**src/rtl/led_seq_ctrl.sv**
```systemverilog
// ============================================================================
// led_seq_ctrl : command-driven 16-bit LED pattern sequencer (ROTL/ROTR/BOUNCE/BLINK)
// Rev 1.0 : initial release
// ============================================================================
`default_nettype none

module led_seq_ctrl #(
  parameter int CNT_W      = 32,
  parameter int DEF_PERIOD = 5000000
) (
  input  logic             clk,
  input  logic             rst,
  input  logic             start,
  input  logic             stop,
  input  logic             pause,
  input  logic             cmd_valid,
  output logic             cmd_ready,
  input  logic [1:0]       cmd_mode,
  input  logic [CNT_W-1:0] cmd_period,
  output logic [15:0]      ledr,
  output logic             step,
  output logic [1:0]       cur_mode,
  output logic             running
);

  typedef enum logic [1:0] {
    IDLE  = 2'd0,
    RUN   = 2'd1,
    PAUSE = 2'd2,
    APPLY = 2'd3
  } state_t;

  localparam logic DIR_LEFT  = 1'b0;
  localparam logic DIR_RIGHT = 1'b1;

  state_t           state_q;
  logic [15:0]      ledr_q;
  logic [15:0]      ledr_d;
  logic             dir_q;
  logic             dir_d;
  logic [1:0]       mode_q;
  logic [CNT_W-1:0] period_q;
  logic [CNT_W-1:0] count_q;
  logic [1:0]       hold_mode_q;
  logic [CNT_W-1:0] hold_period_q;
  logic             step_q;
  logic             accept;

  assign cmd_ready = (state_q != APPLY);
  assign accept    = cmd_valid && cmd_ready;
  assign ledr      = ledr_q;
  assign step      = step_q;
  assign cur_mode  = mode_q;
  assign running   = (state_q == RUN);

  // Pattern that the next tick would produce in the current mode
  always_comb begin
    ledr_d = ledr_q;
    dir_d  = dir_q;
    case (mode_q)
      2'd0: ledr_d = {ledr_q[14:0], ledr_q[15]};
      2'd1: ledr_d = {ledr_q[0], ledr_q[15:1]};
      2'd2: begin
        if (dir_q == DIR_LEFT) begin
          if (ledr_q[15]) begin
            dir_d  = DIR_RIGHT;
            ledr_d = ledr_q >> 1;
          end else begin
            ledr_d = ledr_q << 1;
          end
        end else begin
          if (ledr_q[0]) begin
            dir_d  = DIR_LEFT;
            ledr_d = ledr_q << 1;
          end else begin
            ledr_d = ledr_q >> 1;
          end
        end
      end
      default: ledr_d = ~ledr_q;
    endcase
  end

  always_ff @(posedge clk) begin
    if (!rst) begin
      state_q       <= IDLE;
      ledr_q        <= 16'h0001;
      dir_q         <= DIR_LEFT;
      mode_q        <= 2'd0;
      period_q      <= CNT_W'(DEF_PERIOD);
      count_q       <= '0;
      hold_mode_q   <= 2'd0;
      hold_period_q <= '0;
      step_q        <= 1'b0;
    end else begin
      step_q <= 1'b0;
      if (accept) begin
        hold_mode_q   <= cmd_mode;
        hold_period_q <= cmd_period;
      end
      case (state_q)
        IDLE: begin
          if (accept)     state_q <= APPLY;
          else if (start) state_q <= RUN;
        end
        RUN: begin
          if (accept) begin
            state_q <= APPLY;
          end else if (stop) begin
            state_q <= IDLE;
            count_q <= '0;
          end else if (pause) begin
            state_q <= PAUSE;
          end else if (count_q >= period_q) begin
            count_q <= '0;
            ledr_q  <= ledr_d;
            dir_q   <= dir_d;
            step_q  <= 1'b1;
          end else begin
            count_q <= count_q + 1'b1;
          end
        end
        PAUSE: begin
          if (accept) begin
            state_q <= APPLY;
          end else if (stop) begin
            state_q <= IDLE;
            count_q <= '0;
          end else if (!pause) begin
            state_q <= RUN;
          end
        end
        default: begin
          mode_q   <= hold_mode_q;
          period_q <= hold_period_q;
          count_q  <= '0;
          dir_q    <= DIR_LEFT;
          ledr_q   <= (hold_mode_q == 2'd3) ? 16'hFFFF : 16'h0001;
          state_q  <= RUN;
        end
      endcase
    end
  end

endmodule

`default_nettype wire

```
**config.mk**
```make
export PLATFORM = asap7
export DESIGN_NAME = led_seq_ctrl
export DESIGN_NICKNAME = d
export VERILOG_FILES = /design/src/rtl/led_seq_ctrl.sv
export SDC_FILE = /design/constraint.sdc
export NUM_CORES = 1
export LEC_CHECK = 0
export BUFFER_PORTS_ARGS = -buffer_cell BUFx2_ASAP7_75t_R
export CORE_MARGIN = 1
export CORE_UTILIZATION = 30
export CORNER = TC
export DETAILED_ROUTE_END_ITERATION = 10
export PLACE_DENSITY_LB_ADDON = 0.12
export SLEW_MARGIN = 20
export SYNTH_ARGS = -nofsm -noshare
export SYNTH_HDL_FRONTEND = slang
export SYNTH_SLANG_ARGS = --single-unit
```
**constraint.sdc**
```tcl
# times in ps, capacitances in fF
create_clock -name clk -period 475 [get_ports clk]
set_input_delay 0 -clock clk [delete_from_list [all_inputs] [get_ports clk]]
set_output_delay 0 -clock clk [all_outputs]
set_load 1 [all_outputs]
```
* Word-level counts from Yosys, hierarchy flattened *
Index checks and enable logic that the tools add are counted.

storage, ports and cells
  register bits after elaboration = 120
  bits in latches = 0
  memory bits (writable) = 0
  memory bits (read-only) = 0
  bits of input ports = 40
  output and inout bits = 21
  logic and storage cells = 79
  memories = 0

cells by class
  add/subtract/negate cells = 1
  $mul = 0
  div/mod/pow operators = 0
  $lt $le $gt $ge = 1
  eq/ne operators = 17
  shifts and indexed selects = 0
  multiplexer cells = 36
  bitwise logic cells = 5
  reductions and logical operators = 10

operators by type and width
  kind                   count
  $mux 32                6
  $mux 16                8
  $pmux 32 s3            1
  $pmux 16 s3            1
  $add 32x1->32 const B  1
  $ge 32x32->1           1
  $pmux 16 s2            1
  $mux 2                 8
  $not 16->16            1
  $ne 2x2->1 const B     6
  $reduce_and 5->1       2
  $mux 1                 9
  $eq 2x2->1 const B     3
  $ne 3x3->1 const B     2
  $pmux 2 s3             1
  $reduce_and 6->1       1
  $reduce_or 5->1        1
  $eq 2x1->1 const B     2
  $logic_not 2->1        2
  $ne 2x1->1 const B     2
  $ne 4x3->1 const B     1
  $ne 4x4->1 const B     1
  $not 1->1              4
  $reduce_and 3->1       1
  other kinds (4)        4

* Longest topological paths before layout *
Gate-level depths: netlist (run 1).

  word-level depth = 8
  mapped depth = 10
  mapped depth without buffers = 8

* Worst setup path before layout (run 1) *
OpenSTA, ideal clock, no wires.

  kind = register to register
  start = register count_q[7]
  end = register count_q[31]
  setup time = 20.2 ps
  arrival time = 381.3 ps
  data required time = 454.8 ps
  slack = 73.5 ps
  stages on the path, launching flop included = 9
  path buffers = 0
  period minus slack after synthesis = 401.5 ps
  cells stage by stage = DFFHQNx1 > OR4x1 > OR4x1 > OR3x1 > OR3x2 > OR4x1 > OR3x1 > XOR2x2 > AND3x2

between the ends
  word-level cells in the longest chain between the ends = 6
  elaborated cells on any way between the ends = 7
  classes of those cells = add/sub (1); order compare (1); mux (5)

ends and longest elaborated chain
  what                                                  RTL line  text
  start: declaration                                    43        logic [CNT_W-1:0] count_q;
  start signal: assignment                              120       count_q <= count_q + 1'b1;
  $add 32x1->32 / $ge 32x32->1 (equally long branches)  120, 114
  $mux 32 *                                             114       end else if (count_q >= period_q) begin
  $mux 32 *                                             112       end else if (pause) begin
  $mux 32 *                                             109       end else if (stop) begin
  $mux 32 *                                             107       if (accept) begin
  $pmux 32 s3 *                                         101       case (state_q)

Every way passes the cells marked *; elsewhere a longest branch is shown, timed or not. The select of a mux whose other input is x is not followed.
A chain may end at the register's enable or synchronous reset.

* Worst setup path after layout (run 1) *
Same ends and word-level chain as after synthesis.

==> run summary, run 1 <==
ANT nets after route: 0
number of remaining DRC errors: 0
Crit Path Max Fanout: 8
MaxCap Viol Count: 0
peak supply drop: 2380 uV
Setup Fix Bufs, Post-CTS: 0
status: complete, no violations
Final Slew Violations: 0
area delta synth->final: 25.7%
CTS tree: built
CTS Buf Count: 17
TNS Setup: 0 ps
Final period util: 89.7%
syn_nets: 702
insertion delay to the later sink of the worst-skew pair: 87 ps
FF-to-FF Start: count_q[7]$_SDFFE_PN0P_
CTS Buffer Depth: 2
Post-CTS Hold Buffers: 148
DR pass1 iterations: 4
Synth area leader: DFFHQNx1
H-tree level count: 4
top-area cell type share of the netlist area: 40.0%
Rows: 62
minimum clock period after layout: 426 ps
die area: 364 sq um
# setup viols final: 0
Fill cells: 1401
non-filler cells, final: 990
share of cells above drive strength 1: 49.8%
largest net degree at the start of global routing: 61
clk_skew: 10.0 ps
sequential share of the synthesized area: 40.0%
Clock transition at path regs: 15 ps
yosys warns: 1
Worst Path Class, Setup: reg -> reg
CP Data Required Time: 542 ps
initial DRC count: 122
Final #Nets: 893
Worst Setup End Kind: flip-flop
clk sinks: 120
leading cell type in the layout, fill and taps excluded: BUFx2
leakage power: 0.103 uW
Detailed Route WL: 1940 microns
remaining global-route overflow: 0
most frequent cells in the layout: 209 x BUFx2, 120 x DFFHQNx1, 94 x NAND2x1
Inst Count DP: 810
worst hold start: cmd_valid
Critical Path AT: 493 ps
I/O pin count: 61
routability cong.: 0.540
Hold Crit Class: in -> reg
max frequency: 2.35 GHz
via total after detailed routing: 6835
die height: 19.1 microns
GRT Overall Usage: 6.63%
Avg Cell Area, Syn: 0.132 sq um
number of global-route vias before repair: 6750
I/O Buffers: 60
CTS resizes: 0
first-pass GRT wire length: 3150 microns
Crit. Startpoint: count_q[7]$_SDFFE_PN0P_
Rel. slew slack: 42.0%
final antenna diode count: 0
Syn Inst Count: 662
Syn Std Cell Area: 87.5 sq um
Avg Vias per Cell: 6.90
Worst Setup Start Kind: flip-flop
synth top area cells: DFFHQNx1 40%, OA211x2 9.6%, NAND2x1 9.4%, OA21x2 4.0%, INVx1 3.4%
Synth Register Bits: 120
routed length per instance: 1.96 microns
die width: 19.1 microns
core area: 285 sq um
pwr dens: 7660 mW/mm^2
dpl hpwl: 1250 microns
Cell variety after synth: 39
Hold Vio Cnt, Final: 0
initial core utilization: 30.7%
clock root buffer: BUFx4
Slew @ Worst Pin: 186 ps
RSZ-0062 raised after global routing: no
## worst max-delay path, stage by stage, from the launching register on
cell and delay [ps]:
DFFHQNx1 70, OR4x1 47, OR4x1 43, OR3x1 38, OR3x2 51, OR4x1 55, OR3x1 39, XOR2x2 36
AND3x2 27
## layer usage
metal  share of wire, %  wire [microns]  track usage (%)
M7                    0               0                0
M2                   41             792             14.2
M5                  3.2              62             2.10
M3                   50             976             13.8
M6                    0               0                0
M4                  5.7             110             2.14
## flip-flops by register name (all words and copies together), names as in the netlist
name / flops
count_q: 32
hold_period_q: 32
period_q: 32
ledr: 16
cur_mode: 2
hold_mode_q: 2
state_q: 2
dir_q: 1
step: 1
## synth_stat cells, drive strengths merged
| master | n |
|---|---|
| AND2 | 16 |
| AOI21 | 3 |
| DFFHQN | 120 |
| OR5 | 2 |
| AOI22 | 6 |
| NAND2 | 94 |
| XNOR2 | 8 |
| XOR2 | 16 |
| OAI22 | 3 |
| AO211 | 1 |
| OA211 | 72 |
| OR3 | 29 |
| AO32 | 3 |
| AND3 | 9 |
| OAI21 | 9 |
| OA222 | 1 |
| MAJ | 4 |
| AND4 | 24 |
| OA31 | 1 |
| OR4 | 14 |
| AO21 | 33 |
| AO222 | 12 |
| NAND3 | 2 |
| AO22 | 6 |
| AND5 | 3 |
| OA21 | 34 |
| AO221 | 5 |
| INV | 69 |
| OR2 | 12 |
| OA22 | 4 |
| NOR2 | 5 |
| BUF | 42 |
## power by group
| part | internal (uW) | switching, uW |
|---|---|---|
| Combinational | 62.7 | 52.4 |
| Clock | 255 | 140 |
| Sequential | 320 | 12.2 |
| Total | 638 | 205 |
## metrics by stage
step / utilization [%] / area (sq um) / setup slack, ps / hold slack, ps / power, uW
detailed placement: 32.6 / 92.9 / 54.6 / 35.9 / 433
CTS: 38.6 / 110 / 55.0 / 0.575 / 848
finish: 38.6 / 110 / 48.8 / 4.64 / 843
global placement: 32.6 / 92.9 / 58.6 / 35.8 / 433
global route: 38.6 / 110 / 42.6 / 0.694 / 867
floorplan: - / 87.5 / 73.5 / 10.9 / 418
## path summary, 6_finish.rpt
kind                                     to  slack [ps]  cells past startpoint
setup reg to reg   count_q[31]$_SDFFE_PN0P_          49                      8
hold / removal      state_q[0]$_SDFFE_PN0P_           5                      5
hold reg to reg   period_q[22]$_SDFFE_PN1N_          66                      2
setup / recovery   count_q[31]$_SDFFE_PN0P_          49                      8
## area by class of cell
cell class,count,area [sq um],area share (%)
clock buffer,24,5.51,5.01
clock inverter,8,0.787,0.716
inverter,69,3.02,2.74
multi-input combinational,431,46.4,42.1
sequential,120,35.0,31.8
tap,124,3.62,3.29
timing repair buffer,214,15.7,14.3
## logic make-up (layout without fill, tap and decap cells)
group	count (synthesis)	count (layout)	share of synthesized area, %
compound gates	193	193	25.9
xor+xnor	24	24	4.42
fa+ha+maj	4	4	0.600
buf+inv	111	315	7.03
flops	120	120	40.0
simple gates	210	210	22.1
No activity file was read; power rests on OpenSTA's default activity.
==> run 2: changes to the inputs <==
--- a/config.mk
+++ b/config.mk
@@ -5,6 +5,7 @@
 export SDC_FILE = /design/constraint.sdc
 export NUM_CORES = 1
 export LEC_CHECK = 0
+export ABC_AREA = 1
 export BUFFER_PORTS_ARGS = -buffer_cell BUFx2_ASAP7_75t_R
 export CORE_MARGIN = 1
 export CORE_UTILIZATION = 30
==> run summary, run 2 <==
status: complete, no violations
routability cong.: 0.534 (-1.1%)
Final Slew Violations: 0 (unchanged)
Worst Setup End Kind: output port
yosys warns: 1 (unchanged)
flop2flop setup slack: 88 ps (+39 ps)
Reg area: 35.0 sq um (unchanged)
count leader, synth: INVx1
global routing's busiest layer: M2
leading cell type in the layout, fill and taps excluded: BUFx2
FF-to-FF Start: count_q[15]$_SDFFE_PN0P_
Crit Path Max Fanout: 41 (+33)
M4 usage: 1.69% (-0.45 points)
syn_nets: 934 (+33%)
share of cells above drive strength 1: 38.5% (-11 points)
M3 global-route usage: 13.4% (-0.40 points)
CTS tree: built
peak supply drop: 2160 uV (-9.2%)
Slew @ Worst Pin: 191 ps (+5.65 ps)
max frequency: 2.38 GHz (+1.6%)
CTS Buf Count: 17 (unchanged)
MaxCap Viol Count: 0 (unchanged)
# setup viols final: 0 (unchanged)
Detailed Route WL: 2260 microns (+16%)
Clock transition at path regs: 14 ps (about the same)
Final #Nets: 1128 (+26%)
Rel. slew slack: 40.2% (-1.8 points)
Inst Count DP: 1055 (+30%)
routed length per instance: 1.82 microns (-7.1%)
CTS Buffer Depth: 2 (unchanged)
Top FF cell, synth: DFFHQNx1
grt M2 use: 14.9% (+0.71 points)
worst hold start: stop
Fill cells: 1782 (+27%)
die area: 439 sq um (+21%)
Rows: 69 (+11%)
number of global-route vias before repair: 7501 (+11%)
Multi-input gate area: 63.0 sq um (+36%)
insertion delay to the later sink of the worst-skew pair: 86 ps (about the same)
GRT Overall Usage: 6.56% (-0.072 points)
number of remaining DRC errors: 0 (unchanged)
Hold Path Depth: 5 (unchanged)
Syn Std Cell Area: 108 sq um (+23%)
Worst Setup Start Kind: flip-flop
clk sinks: 120 (unchanged)
non-filler cells, final: 1239 (+25%)
I/O pin count: 61 (unchanged)
Hold Vio Cnt, Final: 0 (unchanged)
minimum clock period after layout: 420 ps (-6.63 ps)
R2R Path End: count_q[12]$_SDFFE_PN0P_
remaining global-route overflow: 0 (unchanged)
top-area cell type share of the netlist area: 32.4% (-7.5 points)
clk_skew: 5.73 ps (-4.31 ps)
Setup Fix Bufs, Post-CTS: 0 (unchanged)
dpl hpwl: 1560 microns (+24%)
die width: 21.0 microns (+9.9%)
DR pass1 iterations: 4 (unchanged)
RSZ-0062 raised after global routing: no
clock root buffer: BUFx4
Cell variety after synth: 34 (-13%)
area delta synth->final: 20.8%
Synth area leader: DFFHQNx1
H-tree level count: 4 (unchanged)
sequential share of the synthesized area: 32.4% (-7.5 points)
ANT nets after route: 0 (unchanged)
Worst Hold Path EP: state_q[0]$_SDFFE_PN0P_
Final period util: 88.3% (-1.4 points)
first-pass GRT wire length: 3630 microns (+15%)
die height: 21.0 microns (+9.9%)
Hold Crit Class: in -> reg
Critical Path AT: 420 ps (-74 ps)
largest net degree at the start of global routing: 48 (-21%)
Avg Vias per Cell: 6.18 (-10%)
worst r2r path cells: 11 (+3)
Worst Path Class, Setup: reg -> out
Syn Inst Count: 894 (+35%)
most frequent cells in the layout: 214 x BUFx2, 132 x INVx1, 120 x DFFHQNx1
I/O Buffers: 60 (unchanged)
Synth Register Bits: 120 (unchanged)
core area: 352 sq um (+24%)
initial DRC count: 103 (-16%)
top cells by count, synth: 133 x INVx1, 120 x DFFHQNx1, 105 x NAND2x1, 95 x NOR2x1, 83 x OA21x2
CP Data Required Time: 475 ps (-67 ps)
synth top area cells: DFFHQNx1 32%, NAND2x1 8.5%, OA21x2 7.9%, NOR2x1 7.7%, OAI21x1 6.2%
Synth async-reset ratio: 0% (unchanged)
Avg Cell Area, Syn: 0.121 sq um (-8.7%)
initial core utilization: 30.6% (-0.099 points)
leakage power: 0.123 uW (+19%)
pwr dens: 6790 mW/mm^2 (-11%)
biggest regs: count_q: 32 flops, hold_period_q: 32 flops, period_q: 32 flops
TNS Setup: 0 ps (unchanged)
final antenna diode count: 0 (unchanged)
via total after detailed routing: 7660 (+12%)
[run 2: cell count changes after synthesis, sizes merged, moves of 11 or more]
cell,previous run,this run
AO21,33,50
AND4,24,5
AO222,12,0
OAI21,9,57
AOI21,3,56
XNOR2,8,22
NAND2,94,107
OR2,12,1
OR3,29,6
OA21,34,83
XOR2,16,29
INV,69,138
NOR2,5,108
OA211,72,13
[run 2: kinds of logic (layout without fill, tap and decap cells)]
family	Yosys count	count (layout)	share of synthesized area [%]
compound gates	275	275	27.7
simple gates	264	264	23.0
buf+inv	184	391	9.19
flops	120	120	32.4
xor+xnor	51	51	7.70
[run 2: what timing repair did]
action | 4_1_cts | 5_1_grt
hold endpoints to repair | 50 | 1
gates resized for setup | 0 | 0
hold buffers | 151 | 1
[run 2: worst max-delay path by stage]
stage / from / end / slack [ps] / cells after the start
floorplan: count_q[30]$_SDFFE_PN0P_ / ledr[11]$_SDFFE_PN0P_ / 139 / 11
global placement: count_q[15]$_SDFFE_PN0P_ / count_q[12]$_SDFFE_PN0P_ / 96 / 11
detailed placement: count_q[15]$_SDFFE_PN0P_ / count_q[12]$_SDFFE_PN0P_ / 94 / 11
CTS: state_q[0]$_SDFFE_PN0P_ / cmd_ready / 44 / 5
global route: state_q[0]$_SDFFE_PN0P_ / cmd_ready / 22 / 5
finish: state_q[0]$_SDFFE_PN0P_ / cmd_ready / 55 / 5
[run 2: routing by layer]
metal  routed length, microns  share of wire (%)
M7                          0                  0
M6                          0                  0
M5                         64                2.8
M4                         88                3.9
M3                       1110                 49
M2                        992                 44
[run 2: power by group]
group	switching, uW	total (uW)	internal, uW
clock network	135	369	234
logic	90.4	171	80.7
registers	17.3	344	327
[run 2: final cells by class]
cell class / count / area share [%]
multi-input cells: 590 / 48.3
well taps: 138 / 3.09
clock inverters: 7 / 0.436
repair buffers: 221 / 12.6
flip-flops and latches: 120 / 26.9
clock buffers: 25 / 4.00
inverters: 138 / 4.70
[run 2: worst max-delay path, cell delays in order (launching register included)]
cell      delay [ps]
DFFHQNx1          76
NOR2x1            22
BUFx3             63
INVx1             85
BUFx6f            50
BUFx2             28
[run 2: through the flow]
step           hold slack, ps  worst slack, ps  area (sq um)  utilization [%]  power [uW]
2_1_floorplan            10.8              139           108                -         479
3_3_place_gp             27.4             96.3           113             32.2         503
3_5_place_dp             27.4             94.4           113             32.2         503
4_1_cts                0.0144             44.0           130             37.0         893
5_1_grt                 0.193             22.1           130             37.0         912
6_report                 3.75             55.4           130             37.0         885
==> run 3: changes to the inputs <==
--- a/config.mk
+++ b/config.mk
@@ -12,6 +12,7 @@
 export CORNER = TC
 export DETAILED_ROUTE_END_ITERATION = 10
 export PLACE_DENSITY_LB_ADDON = 0.12
+export RECOVER_POWER = 100
 export SLEW_MARGIN = 20
 export SYNTH_ARGS = -nofsm -noshare
 export SYNTH_HDL_FRONTEND = slang
==> run summary, run 3 (same netlist as run 2, synthesis figures left out) <==
CP bufs+invs: 3 (-1)
Critical Path AT: 506 ps (+87 ps)
number of global-route vias before repair: 7501 (unchanged)
Worst Path Class, Setup: reg -> reg
die height: 21.0 microns (unchanged)
Avg Vias per Cell: 6.19 (+0.17%)
CTS tree: built
Clock transition at path regs: 14 ps (about the same)
CP Data Required Time: 550 ps (+75 ps)
status: complete, no violations
Hold Crit Class: in -> reg
Detailed Route WL: 2260 microns (-0.13%)
number of remaining DRC errors: 0 (unchanged)
die width: 21.0 microns (unchanged)
Slowest-stage cell, CP: BUFx3
leading cell type in the layout, fill and taps excluded: BUFx2
ANT nets after route: 0 (unchanged)
clock root buffer: BUFx4
clk_skew: 5.95 ps (+0.229 ps)
Final Slew Violations: 0 (unchanged)
area delta synth->final: 20.6%
Rows: 69 (unchanged)
Worst path top cell family by delay: buffers and inverters
RSZ-0062 raised after global routing: no
via total after detailed routing: 7673 (+0.17%)
max frequency: 2.32 GHz (-2.7%)
core area: 352 sq um (unchanged)
Switch Pwr: 242 uW (-0.17%)
Hold Vio Cnt, Final: 0 (unchanged)
clk sinks: 120 (unchanged)
Worst Setup End Kind: flip-flop
peak supply drop: 2160 uV (-0.11%)
Setup WS pre-CTS: 94.4 ps (unchanged)
Setup Fix Bufs, Post-CTS: 0 (unchanged)
fin worst setup slack: 43.6 ps (-11.8 ps)
CP Cell Sequence: INVx1 > OA21x2 > AO21x1 > INVx1 > OAI21x1 > BUFx3 > NOR2x2
switching share of total power: 27.4% (about the same)
power share of the clock group: 41.8% (about the same)
I/O pin count: 61 (unchanged)
Final #Nets: 1128 (unchanged)
minimum clock period after layout: 431 ps (+11.8 ps)
CTS resizes: 0 (unchanged)
I/O Buffers: 60 (unchanged)
GRT Overall Usage: 6.56% (unchanged)
share of cells above drive strength 1: 38.1% (-0.36 points)
remaining global-route overflow: 0 (unchanged)
Slew @ Worst Pin: 189 ps (-2.20 ps)
Crit Path Max Fanout: 26 (-37%)
H-tree level count: 4 (unchanged)
MaxCap Viol Count: 0 (unchanged)
leakage power: 0.123 uW (-0.31%)
Most Frequent Cell on Critical Path: INVx1
pwr dens: 6800 mW/mm^2 (about the same)
Final Power: 884 uW (about the same)
die area: 439 sq um (unchanged)
DR pass1 iterations: 4 (unchanged)
Int Pwr: 642 uW (about the same)
initial core utilization: 30.6% (unchanged)
Worst Setup Start Kind: flip-flop
routability cong.: 0.534 (unchanged)
CTS Buf Count: 17 (unchanged)
Final period util: 90.8% (+2.5 points)
Rel. slew slack: 40.9% (+0.69 points)
combinational power share: 19.3% (about the same)
insertion delay to the later sink of the worst-skew pair: 86 ps (about the same)
first-pass GRT wire length: 3630 microns (unchanged)
largest net degree at the start of global routing: 48 (unchanged)
final antenna diode count: 0 (unchanged)
CTS Buffer Depth: 2 (unchanged)
dpl hpwl: 1560 microns (unchanged)
biggest regs: count_q: 32 flops, hold_period_q: 32 flops, period_q: 32 flops
most frequent cells in the layout: 216 x BUFx2, 135 x INVx1, 120 x DFFHQNx1
CP max stage delay: 79 ps (-6 ps)
routed length per instance: 1.82 microns (-0.13%)
# setup viols final: 0 (unchanged)
initial DRC count: 123 (+19%)
TNS Setup: 0 ps (unchanged)
share of power burned in registers: 39.0% (about the same)
-- run 3: area by class of cell --
| class | count | area [sq um] |
|---|---|---|
| clock buffer | 25 | 5.21 |
| clock inverter | 7 | 0.569 |
| fill | 1782 | 222 |
| inverter | 138 | 6.08 |
| multi-input combinational | 590 | 62.9 |
| sequential | 120 | 35.0 |
| tap | 138 | 4.02 |
| timing repair buffer | 221 | 16.3 |
-- run 3: timing repair --
item | 4_1_cts | 5_1_grt
endpoints found under the setup margin | 0 | 0
endpoints found under the hold margin | 50 | 1
hold buffers | 151 | 1
-- run 3: power by group through the flow --
| stage | clock [uW] | combinational (uW) | sequential [uW] |
|---|---|---|---|
| after detailed placement | 0 | 149 | 354 |
| after floorplan | 0 | 129 | 350 |
| after global placement | 0 | 149 | 354 |
| after CTS | 376 | 173 | 345 |
| after global routing | 385 | 181 | 345 |
| final | 369 | 170 | 344 |
-- run 3: worst register-to-register path, delay by kind of cell (launching register included) --
kind                   cells  stage delay, ps
buffers and inverters      3             172
AO/OA/AOI/OAI              3             134
flip-flops                 1              76
AND/OR/NAND/NOR            1              38
-- run 3: stage by stage --
step / hold slack (ps) / cell area [sq um] / std cells / util, %
2_1_floorplan: 10.8 / 108 / 894 / -
3_3_place_gp: 27.4 / 113 / 1055 / 32.2
3_5_place_dp: 27.4 / 113 / 1055 / 32.2
4_1_cts: 0.0144 / 130 / 1238 / 37.0
5_1_grt: 0.193 / 130 / 1239 / 36.9
6_report: 3.86 / 130 / 1239 / 36.9
-- run 3: metal layers --
metal	routed length [microns]	vias up	GRT usage, %
M7	0	-	0
M6	0	0	0
M5	64	0	1.96
M4	90	55	1.69
M3	1110	201	13.4
M2	986	4175	14.9
M1	-	3242	-
-- run 3: final timing paths --
path | depth (start not counted) | from | slack (ps) | end
setup / recovery | 7 | state_q[0]$_SDFFE_PN0P_ | 44 | count_q[27]$_SDFFE_PN0P_
hold / removal | 5 | stop | 4 | state_q[0]$_SDFFE_PN0P_
setup reg to reg | 7 | state_q[0]$_SDFFE_PN0P_ | 44 | count_q[27]$_SDFFE_PN0P_
hold reg to reg | 1 | ledr[14]$_SDFFE_PN0P_ | 56 | ledr[14]$_SDFFE_PN0P_
